--- config.mk ---
export PLATFORM = ihp-sg13g2
export DESIGN_NAME = serial_shift_tx
export DESIGN_NICKNAME = d
export VERILOG_FILES = /design/src/rtl/serial_shift_tx.sv
export SDC_FILE = /design/constraint.sdc
export NUM_CORES = 1
export LEC_CHECK = 0
export BUFFER_PORTS_ARGS = -buffer_cell sg13g2_buf_2
export CELL_PAD_IN_SITES_DETAIL_PLACEMENT = 1
export CELL_PAD_IN_SITES_GLOBAL_PLACEMENT = 1
export CORE_UTILIZATION = 40
export CTS_BUF_LIST = sg13g2_buf_16
export DETAILED_ROUTE_END_ITERATION = 6
export HOLD_SLACK_MARGIN = 0.1
export PLACE_DENSITY = 0.72
export SETUP_SLACK_MARGIN = 0.02
export SLEW_MARGIN = 20
export SYNTH_ARGS = -nofsm -noshare
export SYNTH_HDL_FRONTEND = slang
export SYNTH_SLANG_ARGS = --single-unit
export TNS_END_PERCENT = 50
--- constraint.sdc ---
create_clock -name CLK -period 1.5 [get_ports CLK]
set_input_delay 0.075 -clock CLK [delete_from_list [all_inputs] [get_ports CLK]]
set_output_delay 0.075 -clock CLK [all_outputs]
set_load 0.05 [all_outputs]
--- src/rtl/serial_shift_tx.sv ---
// Serial frame transmitter: START(0), WIDTH data bits LSB first, optional even parity, STOP(1).
// The optional parity bit is compiled in by defining SERIAL_SHIFT_TX_PARITY_EN.
module serial_shift_tx #(
  parameter int unsigned WIDTH      = 8,
  parameter int unsigned BIT_CYCLES = 1
) (
  input  logic             CLK,
  input  logic             RST,
  input  logic [WIDTH-1:0] DATA_IN,
  input  logic             LOAD_VALID,
  output logic             LOAD_READY,
  output logic             SER_OUT,
  output logic             BUSY,
  output logic             DONE
);

  localparam int unsigned          BitCntW   = $clog2(WIDTH) + 1;
  localparam logic [7:0]           CycReload = 8'(BIT_CYCLES - 1);
  localparam logic [BitCntW-1:0]   LastBit   = BitCntW'(WIDTH - 1);

  typedef enum logic [2:0] {
    StIdle,
    StStart,
    StData,
    StParity,
    StStop
  } state_e;

  state_e             state_q, state_d;
  logic [WIDTH-1:0]   shift_q, shift_d;
  logic [BitCntW-1:0] bit_cnt_q, bit_cnt_d;
  logic [7:0]         cyc_cnt_q, cyc_cnt_d;
  logic               ser_out_q, ser_out_d;
  logic               busy_q, busy_d;
  logic               done_q, done_d;
  logic               ready_q, ready_d;

`ifdef SERIAL_SHIFT_TX_PARITY_EN
  logic parity_q, parity_d;
`endif

  always_comb begin
    state_d   = state_q;
    shift_d   = shift_q;
    bit_cnt_d = bit_cnt_q;
    cyc_cnt_d = cyc_cnt_q;
    ser_out_d = ser_out_q;
`ifdef SERIAL_SHIFT_TX_PARITY_EN
    parity_d  = parity_q;
`endif

    unique case (state_q)
      StIdle: begin
        ser_out_d = 1'b1;
        if (LOAD_VALID) begin
          state_d   = StStart;
          shift_d   = DATA_IN;
          cyc_cnt_d = CycReload;
          ser_out_d = 1'b0;
`ifdef SERIAL_SHIFT_TX_PARITY_EN
          parity_d  = ^DATA_IN;
`endif
        end
      end
      StStart: begin
        if (cyc_cnt_q == 8'd0) begin
          state_d   = StData;
          cyc_cnt_d = CycReload;
          bit_cnt_d = '0;
          ser_out_d = shift_q[0];
        end else begin
          cyc_cnt_d = cyc_cnt_q - 8'd1;
        end
      end
      StData: begin
        if (cyc_cnt_q == 8'd0) begin
          cyc_cnt_d = CycReload;
          if (bit_cnt_q == LastBit) begin
`ifdef SERIAL_SHIFT_TX_PARITY_EN
            state_d   = StParity;
            ser_out_d = parity_q;
`else
            state_d   = StStop;
            ser_out_d = 1'b1;
`endif
          end else begin
            // Bit 0 of the shift register always holds the bit on the line.
            bit_cnt_d = bit_cnt_q + 1'b1;
            shift_d   = shift_q >> 1;
            ser_out_d = shift_q[1];
          end
        end else begin
          cyc_cnt_d = cyc_cnt_q - 8'd1;
        end
      end
`ifdef SERIAL_SHIFT_TX_PARITY_EN
      StParity: begin
        if (cyc_cnt_q == 8'd0) begin
          state_d   = StStop;
          cyc_cnt_d = CycReload;
          ser_out_d = 1'b1;
        end else begin
          cyc_cnt_d = cyc_cnt_q - 8'd1;
        end
      end
`endif
      StStop: begin
        ser_out_d = 1'b1;
        if (cyc_cnt_q == 8'd0) begin
          state_d = StIdle;
        end else begin
          cyc_cnt_d = cyc_cnt_q - 8'd1;
        end
      end
      default: begin
        state_d   = StIdle;
        ser_out_d = 1'b1;
      end
    endcase

    // Status flags describe the cycle about to start, so they are registered with the state.
    busy_d  = (state_d != StIdle);
    ready_d = (state_d == StIdle);
    done_d  = (state_d == StStop) && (cyc_cnt_d == 8'd0);
  end

  always_ff @(posedge CLK) begin
    if (RST) begin
      state_q   <= StIdle;
      shift_q   <= '0;
      bit_cnt_q <= '0;
      cyc_cnt_q <= '0;
      ser_out_q <= 1'b1;
      busy_q    <= 1'b0;
      done_q    <= 1'b0;
      ready_q   <= 1'b1;
    end else begin
      state_q   <= state_d;
      shift_q   <= shift_d;
      bit_cnt_q <= bit_cnt_d;
      cyc_cnt_q <= cyc_cnt_d;
      ser_out_q <= ser_out_d;
      busy_q    <= busy_d;
      done_q    <= done_d;
      ready_q   <= ready_d;
    end
  end

`ifdef SERIAL_SHIFT_TX_PARITY_EN
  always_ff @(posedge CLK) begin
    if (RST) begin
      parity_q <= 1'b0;
    end else begin
      parity_q <= parity_d;
    end
  end
`endif

  assign LOAD_READY = ready_q;
  assign SER_OUT    = ser_out_q;
  assign BUSY       = busy_q;
  assign DONE       = done_q;

endmodule

==> Implementation_results.wiki, run 1 <==
{| class="wikitable"
! Metric !! Value
|-
| Distinct cell type count of the synthesized netlist || 29
|-
| CTS Buf Count || 5
|-
| Final worst hold slack || about 150 ps
|-
| Worst flop-to-flop path endpoint || DONE$_SDFF_PP0_
|-
| Slew Limit Headroom || 0.847
|-
| Element type at the critical path start || register
|-
| Effective utilization at floorplan || 0.422
|-
| Final HPWL DP || 3990 µm
|-
| Total standard cell area after synthesis || 2780 µm²
|-
| Worst-case register-to-register setup slack || 180 ps
|-
| Vias post-DR || 1378
|-
| Startpoint of the lowest-slack hold path || DATA_IN[7]
|-
| Wirelength per Cell || between 20 and 25 µm
|-
| Number of nets in the final layout || 240
|-
| Beginning of the critical path || cyc_cnt_q[1]$_SDFF_PP0_
|-
| Max layer used || Metal4
|-
| Latest clock arrival within the worst-skew pair || between 100 and 150 ps
|-
| Slew at the pin with the worst max-slew slack || between 300 and 400 ps
|-
| Std cell rows || 21
|-
| Clock slew at the register clock pins of the worst setup and hold paths || 20 ps
|-
| CTS hold repair buffers || 0
|-
| Global-route wire length before repair || approximately 8600 µm
|-
| Cell family contributing the most delay on the critical path || simple AND/OR/NAND/NOR gates
|-
| Crit path DAT || 1340 ps
|-
| H-tree Lvls || 2
|-
| Wire length on Metal2 || 2840 µm
|-
| Sequential fraction of design power || 0.508
|-
| Final weighted congestion of routability-driven global placement || between 0.4 and 0.5
|-
| Overall track demand over capacity in global routing || 0.0532
|-
| Util after Layout || 0.506
|-
| Total core area || 6590 µm²
|-
| Number of sinks on the clock net || 27
|-
| Final worst path period need || 1320 ps
|-
| Layout area overhead || 20.0%
|-
| Fmax || ~0.76 GHz
|-
| CTS tree || done
|-
| Max-cap violations || 0
|-
| Chip Width || 118 µm
|-
| Min-delay worst type || in2reg
|-
| Maximum fanout encountered on the critical timing path || 7
|-
| Overall overflow remaining after global route || 0
|-
| Peak supply drop || 5.17 mV
|-
| Share of post-route cells with drive strength above 1 || 0.0921
|-
| Post-synthesis average cell area || 15.6 µm²
|-
| Commonest cells after routing, fill and taps aside || sg13g2_dfrbpq_1, sg13g2_tiehi, sg13g2_nor3_1
|-
| Pin count of the biggest net entering global routing || 9
|-
| WP data required || 1510 ps
|-
| Remaining DRCs || 0
|-
| Violation count after the first detailed-route iteration || 73
|-
| Wire length on Metal4 || 21 µm
|-
| Worst-path cell chain || or4_1 -> nor3_2 -> nand4_1 -> o21ai_1 -> and4_1
|-
| Post-Syn Instances || 178
|-
| Fill count || about 470
|-
| Total internal power || 1.70 mW
|-
| Number of well taps || 0
|-
| Slew Limit Fails || 0
|-
| Drt via density || 6.04
|-
| Largest stage delay, worst path || 280 ps
|-
| Buffer depth of the longest clock path || 2
|-
| Number of warnings issued by yosys || 1
|-
| Amount of wire on Metal3 after detailed routing || ~2200 µm
|-
| # setup viols final || 0
|-
| Total routed wirelength || 5070 µm
|-
| Result of the run || completed
|-
| Quantity of I/O buffers inserted on ports || 14
|-
| Slowest-stage cell, CP || sg13g2_or4_1
|-
| Largest clock skew in the final design || 1.22 ps
|-
| Setup repair after global routing missed its margin || no
|-
| Antenna Violating Nets Remaining || 0
|-
| Final number of hold-violating endpoints || 0
|-
| First-pass DRT Iterations || 4
|-
| Hold Path Depth || 3
|-
| Num ports || 15
|-
| DIE AREA || 14000 µm²
|-
| Net switching power of the design || about 0.47 mW
|-
| Worst Hold Path EP || shift_q[7]$_SDFFE_PP0P_
|-
| Number of register bits inferred by synthesis || 27
|-
| Crit path buffers/inverters || 0
|-
| Combinational fraction of design power || 0.174
|-
| Reg2reg start || cyc_cnt_q[1]$_SDFF_PP0_
|-
| Setup tns final || 0 ps
|-
| Power per cell area || between 600 and 700 nW/µm²
|-
| Fraction of the yosys area taken by sequential cells || 0.476
|-
| Number of global-route vias before repair || roughly 1500
|-
| Category of the worst setup path capture point || register
|-
| Pins over their fanout limit || 0
|-
| Cell leakage power || around 190 nW
|-
| Share of power burned in the clock network || 0.319
|-
| Switching Fraction || 0.217
|-
| Diodes inserted || 0
|-
| Floorplan die height || 118 µm
|-
| Antenna violations before repair || 0
|-
| Total Power Consumption || 2.17 mW
|-
| Crit share post-route || 0.883
|-
| Worst Reg2Reg Path Length in Cells || 5
|-
| Buffer cell driving the clock tree root || sg13g2_buf_16
|-
| Cts repair resizes || 0
|-
| Post-CTS setup buffer count || 0
|-
| Critical Setup Path Class || reg2reg
|}
[worst register-to-register path: stages, from the launching register on]
cell and delay (ps):
sg13g2_dfrbpq_1 220, sg13g2_or4_1 280, sg13g2_nor3_2 240, sg13g2_nand4_1 160, sg13g2_o21ai_1 130, sg13g2_and4_1 180
[cell usage after synthesis]
library cell | instances | area share
sg13g2_nand4_1 | 2 | 0.0078
sg13g2_or4_1 | 3 | 0.016
sg13g2_nor4_1 | 3 | 0.012
sg13g2_nand3b_1 | 2 | 0.0091
sg13g2_buf_2 | 3 | 0.0098
sg13g2_buf_1 | 4 | 0.010
sg13g2_nand2_1 | 12 | 0.031
sg13g2_nor3_1 | 21 | 0.069
sg13g2_xor2_1 | 1 | 0.0052
sg13g2_inv_1 | 6 | 0.012
sg13g2_and4_1 | 1 | 0.0052
sg13g2_a22oi_1 | 9 | 0.035
sg13g2_or3_1 | 2 | 0.0091
sg13g2_dfrbpq_1 | 27 | 0.48
sg13g2_nand2b_1 | 5 | 0.016
sg13g2_or2_1 | 1 | 0.0033
sg13g2_tiehi | 1 | 0.0026
sg13g2_and2_1 | 3 | 0.0098
sg13g2_o21ai_1 | 20 | 0.065
sg13g2_and3_1 | 1 | 0.0046
sg13g2_a21oi_1 | 18 | 0.059
sg13g2_nand3_1 | 1 | 0.0033
sg13g2_nor2b_1 | 5 | 0.016
sg13g2_nor3_2 | 1 | 0.0059
sg13g2_mux2_1 | 7 | 0.046
sg13g2_buf_4 | 2 | 0.010
sg13g2_nor2_1 | 15 | 0.039
sg13g2_nor4_2 | 1 | 0.0078
sg13g2_a21o_1 | 1 | 0.0046
[per-layer routing]
metal   vias up  global-route usage
Metal1      737                   -
Metal2      631               0.137
Metal3       10              0.0825
Metal4        0                   0
Metal5        -                   0
[power by group through the flow]
stage	clock network (mW)	logic, mW	registers, mW
4_1_cts	0.705	0.376	1.10
3_5_place_dp	0	0.373	1.11
2_1_floorplan	0	0.259	1.12
3_3_place_gp	0	0.366	1.11
5_1_grt	0.734	0.424	1.11
6_report	0.691	0.377	1.10
[final cells by class]
type,count,area (µm²),share of cell area
Multi-Input combinational cell,135,1330,0.399
Tie cell,27,196,0.0587
Sequential cell,27,1320,0.396
Clock buffer,5,227,0.0679
Clock inverter,1,5.44,0.00163
Inverter,6,32.7,0.00978
Timing Repair Buffer,27,221,0.0663
[cells by family after synthesis]
kind of cell,synth area share
XOR/XNOR,0.00522
multiplexers,0.0457
AND/OR/NAND/NOR,0.265
AO/OA/AOI/OAI,0.164
other,0.00261
buffers and inverters,0.0424
flip-flops,0.476
[worst max path at each step]
stage | endpoint | slack (ps) | cells past startpoint
finish | DONE$_SDFF_PP0_ | 180 | 5
global route | DONE$_SDFF_PP0_ | 80 | 5
CTS | DONE$_SDFF_PP0_ | 190 | 5
detailed placement | DONE$_SDFF_PP0_ | 190 | 5
global placement | DONE$_SDFF_PP0_ | 240 | 5
floorplan | DONE$_SDFF_PP0_ | 380 | 5
[flip-flops by register name, indices dropped and copies added (netlist names)]
signal and flops:
BUSY 1, LOAD_READY 1, state_q 3, DONE 1, SER_OUT 1, shift_q 8
bit_cnt_q 4, cyc_cnt_q 8
[stage by stage]
stage / setup slack, ps / instances / area, µm²
final: 176 / 228 / 3340
after global routing: 84.4 / 228 / 3340
after CTS: 188 / 228 / 3340
after detailed placement: 192 / 222 / 3110
after global placement: 236 / 222 / 3110
after floorplan: 378 / 204 / 2970
Power figures use the tool's default switching activity.
==> run 2, diff against run 1 <==
--- a/config.mk
+++ b/config.mk
@@ -9,9 +9,9 @@
 export CELL_PAD_IN_SITES_DETAIL_PLACEMENT = 1
 export CELL_PAD_IN_SITES_GLOBAL_PLACEMENT = 1
 export CORE_UTILIZATION = 40
-export CTS_BUF_LIST = sg13g2_buf_16
 export DETAILED_ROUTE_END_ITERATION = 6
 export HOLD_SLACK_MARGIN = 0.1
+export MAX_ROUTING_LAYER = Metal4
 export PLACE_DENSITY = 0.72
 export SETUP_SLACK_MARGIN = 0.02
 export SLEW_MARGIN = 20
==> run 2 against run 1 <==
Compared with the run above: die area did not move; fmax fell by 1.9%; global-route usage is 2.5 points higher; non-clock buffer count up 3; sequential power is essentially flat; power is 19% lower; largest cell class unchanged; critical path type unchanged.
==> Implementation_results.wiki, run 2 (same netlist as run 1, synthesis figures left out) <==
{| class="wikitable"
! Metric !! Value
|-
| Setup tns final || 0 ps (unchanged)
|-
| H-tree Lvls || 2 (unchanged)
|-
| Final weighted congestion of routability-driven global placement || 0.575 (+24%)
|-
| Fill count || 481 (+2.1%)
|-
| Num ports || 15 (unchanged)
|-
| Switching Fraction || 0.241 (+0.0244)
|-
| Total routed wirelength || 5220 µm (+2.9%)
|-
| Worst flop-to-flop path endpoint || DONE$_SDFF_PP0_
|-
| Critical Setup Path Class || reg2reg
|-
| CTS Buf Count || 5 (unchanged)
|-
| Commonest cells after routing, fill and taps aside || sg13g2_dfrbpq_1, sg13g2_tiehi, sg13g2_nor3_1
|-
| Pins over their fanout limit || 0 (unchanged)
|-
| Footprint of the flip-flops and latches || 1320 µm² (unchanged)
|-
| Combinational fraction of design power || 0.217 (+0.043)
|-
| Peak supply drop || 3.93 mV (-24%)
|-
| First-pass DRT Iterations || 4 (unchanged)
|-
| Number of global-route vias before repair || 1504 (+1.5%)
|-
| Share of post-route cells with drive strength above 1 || 0.0909 (-0.00120)
|-
| DIE AREA || 14000 µm² (unchanged)
|-
| Min-delay worst type || in2reg
|-
| Global-route wire length before repair || 8820 µm (+2.8%)
|-
| Largest clock skew in the final design || 2.26 ps (+1.04 ps)
|-
| Remaining DRCs || 0 (unchanged)
|-
| # setup viols final || 0 (unchanged)
|-
| Drt via density || 6.01 (-0.51%)
|-
| Number of well taps || 0 (unchanged)
|-
| Diodes inserted || 0 (unchanged)
|-
| Maximum fanout encountered on the critical timing path || 7 (unchanged)
|-
| Buffer depth of the longest clock path || 2 (unchanged)
|-
| Share of power burned in the clock network || 0.161 (-0.158)
|-
| Startpoint of the lowest-slack hold path || LOAD_VALID
|-
| Net switching power of the design || 0.425 mW (-9.8%)
|-
| Worst Hold Path EP || SER_OUT$_SDFFE_PP1P_
|-
| Number of sinks on the clock net || 27 (unchanged)
|-
| Pin count of the biggest net entering global routing || 9 (unchanged)
|-
| Hold Path Depth || 4 (+1)
|-
| Latest clock arrival within the worst-skew pair || 200 ps (+70 ps)
|-
| Slowest-stage cell, CP || sg13g2_or4_1
|-
| Crit share post-route || 0.899 (+0.0166)
|-
| Cell leakage power || 197 nW (+1.2%)
|-
| Floorplan die height || 118 µm (unchanged)
|-
| Crit path DAT || 1430 ps (+90 ps)
|-
| CTS hold repair buffers || 3 (+3)
|-
| Fmax || 0.741 GHz (-1.9%)
|-
| Clock slew at the register clock pins of the worst setup and hold paths || 50 ps (+30 ps)
|-
| Buffer cell driving the clock tree root || sg13g2_buf_4
|-
| Final worst path period need || 1350 ps (+25.0 ps)
|-
| Slew at the pin with the worst max-slew slack || 370 ps (-13.8 ps)
|-
| Largest stage delay, worst path || 280 ps (about the same)
|-
| Slew Limit Fails || 0 (unchanged)
|-
| Number of nets in the final layout || 243 (+1.3%)
|-
| Worst-path cell chain || or4_1 -> nor3_2 -> nand4_1 -> o21ai_1 -> and4_1
|-
| Violation count after the first detailed-route iteration || 82 (+12%)
|-
| Category of the worst setup path capture point || register
|-
| Effective utilization at floorplan || 0.422 (unchanged)
|-
| Setup repair after global routing missed its margin || no
|-
| Chip Width || 118 µm (unchanged)
|-
| Total internal power || 1.33 mW (-21%)
|-
| Regs by FF count || cyc_cnt_q x8, shift_q x8, bit_cnt_q x4
|-
| Cts repair resizes || 0 (unchanged)
|-
| Antenna Violating Nets Remaining || 0 (unchanged)
|-
| Final HPWL DP || 3990 µm (unchanged)
|-
| Std cell rows || 21 (unchanged)
|-
| Layout area overhead || 16.2%
|-
| Final number of hold-violating endpoints || 0 (unchanged)
|-
| Sequential fraction of design power || 0.622 (+0.114)
|-
| Vias post-DR || 1389 (+0.80%)
|-
| Power per cell area || 544 nW/µm² (-16%)
|-
| Quantity of I/O buffers inserted on ports || 14 (unchanged)
|-
| Wirelength per Cell || 22.6 µm (+1.6%)
|-
| Post-CTS setup buffer count || 0 (unchanged)
|-
| Multi-input combinational cell area || 1330 µm² (unchanged)
|-
| Element type at the critical path start || register
|-
| Reg2reg start || cyc_cnt_q[1]$_SDFF_PP0_
|-
| Antenna violations before repair || 0 (unchanged)
|-
| Result of the run || completed
|-
| Overall track demand over capacity in global routing || 0.0779 (+0.0247)
|-
| CTS tree || done
|-
| WP data required || 1580 ps (+70 ps)
|-
| Worst-case register-to-register setup slack || 150 ps (-20 ps)
|-
| Total core area || 6590 µm² (unchanged)
|-
| Worst Reg2Reg Path Length in Cells || 5 (unchanged)
|-
| Slew Limit Headroom || 0.852 (+0.00552)
|-
| Design area || 3230 µm² (-3.2%)
|-
| Instance area after placement || 3110 µm² (unchanged)
|-
| Overall overflow remaining after global route || 0 (unchanged)
|-
| Max-cap violations || 0 (unchanged)
|}
run 2: cell type report:
cell class	count	share of cell area
multi-input cells	135	0.412
flip-flops and latches	27	0.409
repair buffers	30	0.0836
tie cells	27	0.0606
clock buffers	5	0.0224
inverters	6	0.0101
clock inverters	1	0.00168
run 2: critical path, delay by kind of cell, from the launching register on:
family	cells	cell delay (ps)
simple gates	4	870
flops	1	230
compound gates	1	130
run 2: per-layer routing:
layer	up-vias	global-route usage	wire [µm]
Metal2	625	0.144	2900
Metal1	740	-	-
Metal4	0	0	67
Metal5	-	-	0
Metal3	24	0.0866	2250
run 2: worst max-delay path by stage:
stage	startpoint	end	cells past startpoint
5_1_grt	cyc_cnt_q[1]$_SDFF_PP0_	DONE$_SDFF_PP0_	5
3_3_place_gp	cyc_cnt_q[1]$_SDFF_PP0_	DONE$_SDFF_PP0_	5
3_5_place_dp	cyc_cnt_q[1]$_SDFF_PP0_	DONE$_SDFF_PP0_	5
2_1_floorplan	cyc_cnt_q[1]$_SDFF_PP0_	DONE$_SDFF_PP0_	5
6_report	cyc_cnt_q[1]$_SDFF_PP0_	DONE$_SDFF_PP0_	5
4_1_cts	cyc_cnt_q[1]$_SDFF_PP0_	DONE$_SDFF_PP0_	5
run 2: power by group through the flow:
stage | registers (mW) | clock network, mW | logic, mW
finish | 1.09 | 0.283 | 0.382
global route | 1.10 | 0.331 | 0.431
CTS | 1.09 | 0.299 | 0.382
detailed placement | 1.11 | 0 | 0.373
global placement | 1.11 | 0 | 0.366
floorplan | 1.12 | 0 | 0.259
run 2: per-stage QoR:
step / instances / util / setup slack [ps] / hold WS [ps] / power, mW
6_report: 231 / 0.491 / 151 / 167 / 1.76
5_1_grt: 231 / 0.491 / 42.3 / 199 / 1.86
4_1_cts: 231 / 0.491 / 153 / 157 / 1.77
3_5_place_dp: 222 / 0.471 / 192 / 283 / 1.48
3_3_place_gp: 222 / 0.471 / 236 / 271 / 1.47
2_1_floorplan: 204 / - / 378 / 144 / 1.38
==> run 3, diff against run 2 <==
--- a/config.mk
+++ b/config.mk
@@ -8,11 +8,11 @@
 export BUFFER_PORTS_ARGS = -buffer_cell sg13g2_buf_2
 export CELL_PAD_IN_SITES_DETAIL_PLACEMENT = 1
 export CELL_PAD_IN_SITES_GLOBAL_PLACEMENT = 1
-export CORE_UTILIZATION = 40
+export CORE_UTILIZATION = 47
 export DETAILED_ROUTE_END_ITERATION = 6
 export HOLD_SLACK_MARGIN = 0.1
 export MAX_ROUTING_LAYER = Metal4
-export PLACE_DENSITY = 0.72
+export PLACE_DENSITY = 0.83
 export SETUP_SLACK_MARGIN = 0.02
 export SLEW_MARGIN = 20
 export SYNTH_ARGS = -nofsm -noshare
==> constraint.sdc (replaced) <==
create_clock -name CLK -period 1.4 [get_ports CLK]
set_input_delay 0.14 -clock CLK [delete_from_list [all_inputs] [get_ports CLK]]
set_output_delay 0.14 -clock CLK [all_outputs]
set_load 0.05 [all_outputs]
==> run 3 against run 2 <==
Compared with the run above: worst hold slack got worse by 32 ps; register-to-register slack worse by 50 ps; final area down 1.1%; sequential power rose by 7%; critical path type unchanged; critical endpoint is now bit_cnt_q[2]$_SDFFE_PP0P_; largest cell class unchanged.
==> Implementation_results.wiki, run 3 (same netlist as run 1, synthesis figures left out) <==
{| class="wikitable"
! Metric !! Value
|-
| Max-cap violations || 0 (unchanged)
|-
| Share of post-route cells with drive strength above 1 || 0.100 (+0.00953)
|-
| Pins over their fanout limit || 0 (unchanged)
|-
| Total routed wirelength || 5260 µm (+0.73%)
|-
| CTS hold repair buffers || 0 (-3)
|-
| Worst Reg2Reg Path Length in Cells || 5 (unchanged)
|-
| CP most frequent cell || sg13g2_or4_1
|-
| Peak supply drop || 4.91 mV (+25%)
|-
| Slew Limit Headroom || 0.855 (+0.00277)
|-
| Global-route wire length before repair || 8720 µm (-1.1%)
|-
| Final worst hold slack || 135 ps (-32.5 ps)
|-
| Fill count || 393 (-18%)
|-
| Util after Layout || 0.583 (+0.0927)
|-
| Worst-path cell chain || or4_1 -> nor4_1 -> o21ai_1 -> or4_1 -> a21oi_1
|-
| Effective utilization at floorplan || 0.507 (+0.0855)
|-
| Number of global-route vias before repair || 1451 (-3.5%)
|-
| Latest clock arrival within the worst-skew pair || 200 ps (about the same)
|-
| Min-delay worst type || in2reg
|-
| # setup viols final || 0 (unchanged)
|-
| Overall track demand over capacity in global routing || 0.0858 (+0.00788)
|-
| Cell leakage power || 130 nW (-34%)
|-
| Power per cell area || 588 nW/µm² (+8.0%)
|-
| Startpoint of the lowest-slack hold path || RST
|-
| Final weighted congestion of routability-driven global placement || 0.560 (-2.6%)
|-
| Worst-case register-to-register setup slack || 100 ps (-50 ps)
|-
| Slew at the pin with the worst max-slew slack || 363 ps (-6.95 ps)
|-
| Floorplan die height || 112 µm (-5.5%)
|-
| WP data required || 1480 ps (-100 ps)
|-
| Setup tns final || 0 ps (unchanged)
|-
| Cell family contributing the most delay on the critical path || simple AND/OR/NAND/NOR gates
|-
| Crit path buffers/inverters || 0 (unchanged)
|-
| Post-placement worst setup slack || 108 ps (-83.6 ps)
|-
| Std cell rows || 19 (-9.5%)
|-
| Largest stage delay, worst path || 270 ps (about the same)
|-
| Final number of hold-violating endpoints || 0 (unchanged)
|-
| Critical Setup Path Class || reg2reg
|-
| Largest clock skew in the final design || 9.35 ps (+7.09 ps)
|-
| Final worst path period need || 1300 ps (-49.3 ps)
|-
| Fmax || 0.769 GHz (+3.8%)
|-
| Hold Path Depth || 2 (-2)
|-
| Number of nets in the final layout || 241 (-0.82%)
|-
| Total core area || 5480 µm² (-17%)
|-
| H-tree Lvls || 2 (unchanged)
|-
| Wirelength per Cell || 22.9 µm (+1.6%)
|-
| Antenna violations before repair || 0 (unchanged)
|-
| Clock slew at the register clock pins of the worst setup and hold paths || 50 ps (about the same)
|-
| Worst flop-to-flop path endpoint || bit_cnt_q[2]$_SDFFE_PP0P_
|-
| Final HPWL DP || 4100 µm (+2.9%)
|-
| Reg2reg start || cyc_cnt_q[0]$_SDFF_PP0_
|-
| Element type at the critical path start || register
|-
| CTS Buf Count || 5 (unchanged)
|-
| Remaining DRCs || 0 (unchanged)
|-
| Overall overflow remaining after global route || 0 (unchanged)
|-
| Setup repair after global routing missed its margin || yes
|-
| Buffer cell driving the clock tree root || sg13g2_buf_4
|-
| Vias post-DR || 1425 (+2.6%)
|-
| Diodes inserted || 0 (unchanged)
|-
| Num ports || 15 (unchanged)
|-
| Chip Width || 112 µm (-5.5%)
|-
| Crit path DAT || 1380 ps (-50 ps)
|-
| CTS tree || done
|-
| Buffer depth of the longest clock path || 2 (unchanged)
|-
| Layout area overhead || 14.9%
|-
| Maximum fanout encountered on the critical timing path || 6 (-1)
|-
| DIE AREA || 12500 µm² (-11%)
|-
| Violation count after the first detailed-route iteration || 104 (+27%)
|-
| Drt via density || 6.22 (+3.5%)
|-
| Pin count of the biggest net entering global routing || 9 (unchanged)
|-
| Worst Hold Path EP || state_q[0]$_SDFF_PP0_
|-
| Result of the run || completed
|-
| First-pass DRT Iterations || 4 (unchanged)
|-
| Slew Limit Fails || 0 (unchanged)
|-
| Crit share post-route || 0.928 (+0.0290)
|-
| Number of well taps || 0 (unchanged)
|-
| Slowest-stage cell, CP || sg13g2_or4_1
|-
| Final critical-path setup slack || 100 ps (-50.7 ps)
|-
| Regs by FF count || cyc_cnt_q x8, shift_q x8, bit_cnt_q x4
|-
| Antenna Violating Nets Remaining || 0 (unchanged)
|-
| Commonest cells after routing, fill and taps aside || sg13g2_dfrbpq_1, sg13g2_tiehi, sg13g2_nor3_1
|-
| Quantity of I/O buffers inserted on ports || 14 (unchanged)
|-
| Number of sinks on the clock net || 27 (unchanged)
|-
| Category of the worst setup path capture point || register
|}
==> run 3: cell types whose count changed in the layout (fill, tap and decap cells not counted) <==
cell / before / now
sg13g2_nor2_1: 15 / 14
sg13g2_nor2_2: 0 / 1
sg13g2_buf_2: 14 / 15
sg13g2_dlygate4sd3_1: 3 / 0
==> run 3: area by class of cell <==
| type | count | area [µm²] | share of cell area |
|---|---|---|---|
| Multi-Input combinational cell | 135 | 1340 | 0.418 |
| Tie cell | 27 | 196 | 0.0613 |
| Clock buffer | 5 | 72.6 | 0.0227 |
| Inverter | 6 | 32.7 | 0.0102 |
| Clock inverter | 1 | 5.44 | 0.00170 |
| Sequential cell | 27 | 1320 | 0.414 |
| Timing Repair Buffer | 28 | 230 | 0.0721 |
==> run 3: per-stage QoR <==
| stage | cell area, µm² | cells | total power, mW |
|---|---|---|---|
| detailed placement | 3110 | 222 | 1.59 |
| global route | 3200 | 229 | 1.97 |
| finish | 3200 | 229 | 1.88 |
| floorplan | 2970 | 204 | 1.48 |
| CTS | 3180 | 228 | 1.88 |
| global placement | 3110 | 222 | 1.57 |
==> run 3: timing repair <==
| action | 4_1_cts | 5_1_grt |
|---|---|---|
| resized for setup | 0 | 1 |
| setup buffers | 0 | 1 |
| endpoints found under the setup margin | 0 | 10 |
==> run 3: where the power goes <==
| group | internal, mW | switching, mW |
|---|---|---|
| clock | 0.134 | 0.161 |
| combinational | 0.154 | 0.256 |
| sequential | 1.14 | 0.0366 |
| total | 1.43 | 0.453 |
==> run 3: worst max path at each step <==
stage                     cells after the start                    start                   endpoint  slack (ps)
after global placement                        5  cyc_cnt_q[1]$_SDFF_PP0_            DONE$_SDFF_PP0_         170
after detailed placement                      5  cyc_cnt_q[1]$_SDFF_PP0_            DONE$_SDFF_PP0_         110
final                                         5  cyc_cnt_q[0]$_SDFF_PP0_  bit_cnt_q[2]$_SDFFE_PP0P_         100
after global routing                          5  cyc_cnt_q[0]$_SDFF_PP0_  bit_cnt_q[2]$_SDFFE_PP0P_           9
after CTS                                     5    state_q[1]$_SDFF_PP0_    shift_q[4]$_SDFFE_PP0P_         100
after floorplan                               5  cyc_cnt_q[1]$_SDFF_PP0_            DONE$_SDFF_PP0_         280
==> run 3: worst reg2reg max path, stage by stage (launching register included) <==
cell and delay (ps):
sg13g2_dfrbpq_1 230, sg13g2_or4_1 270, sg13g2_nor4_1 240, sg13g2_o21ai_1 190
sg13g2_or4_1 190, sg13g2_a21oi_1 60
==> run 3: metal layers <==
| metal | global-route usage | up-vias | routed length, µm |
|---|---|---|---|
| Metal4 | 0.000771 | 0 | 222 |
| Metal3 | 0.0922 | 42 | 2150 |
| Metal2 | 0.162 | 650 | 2890 |
| Metal5 | - | - | 0 |
| Metal1 | - | 733 | - |
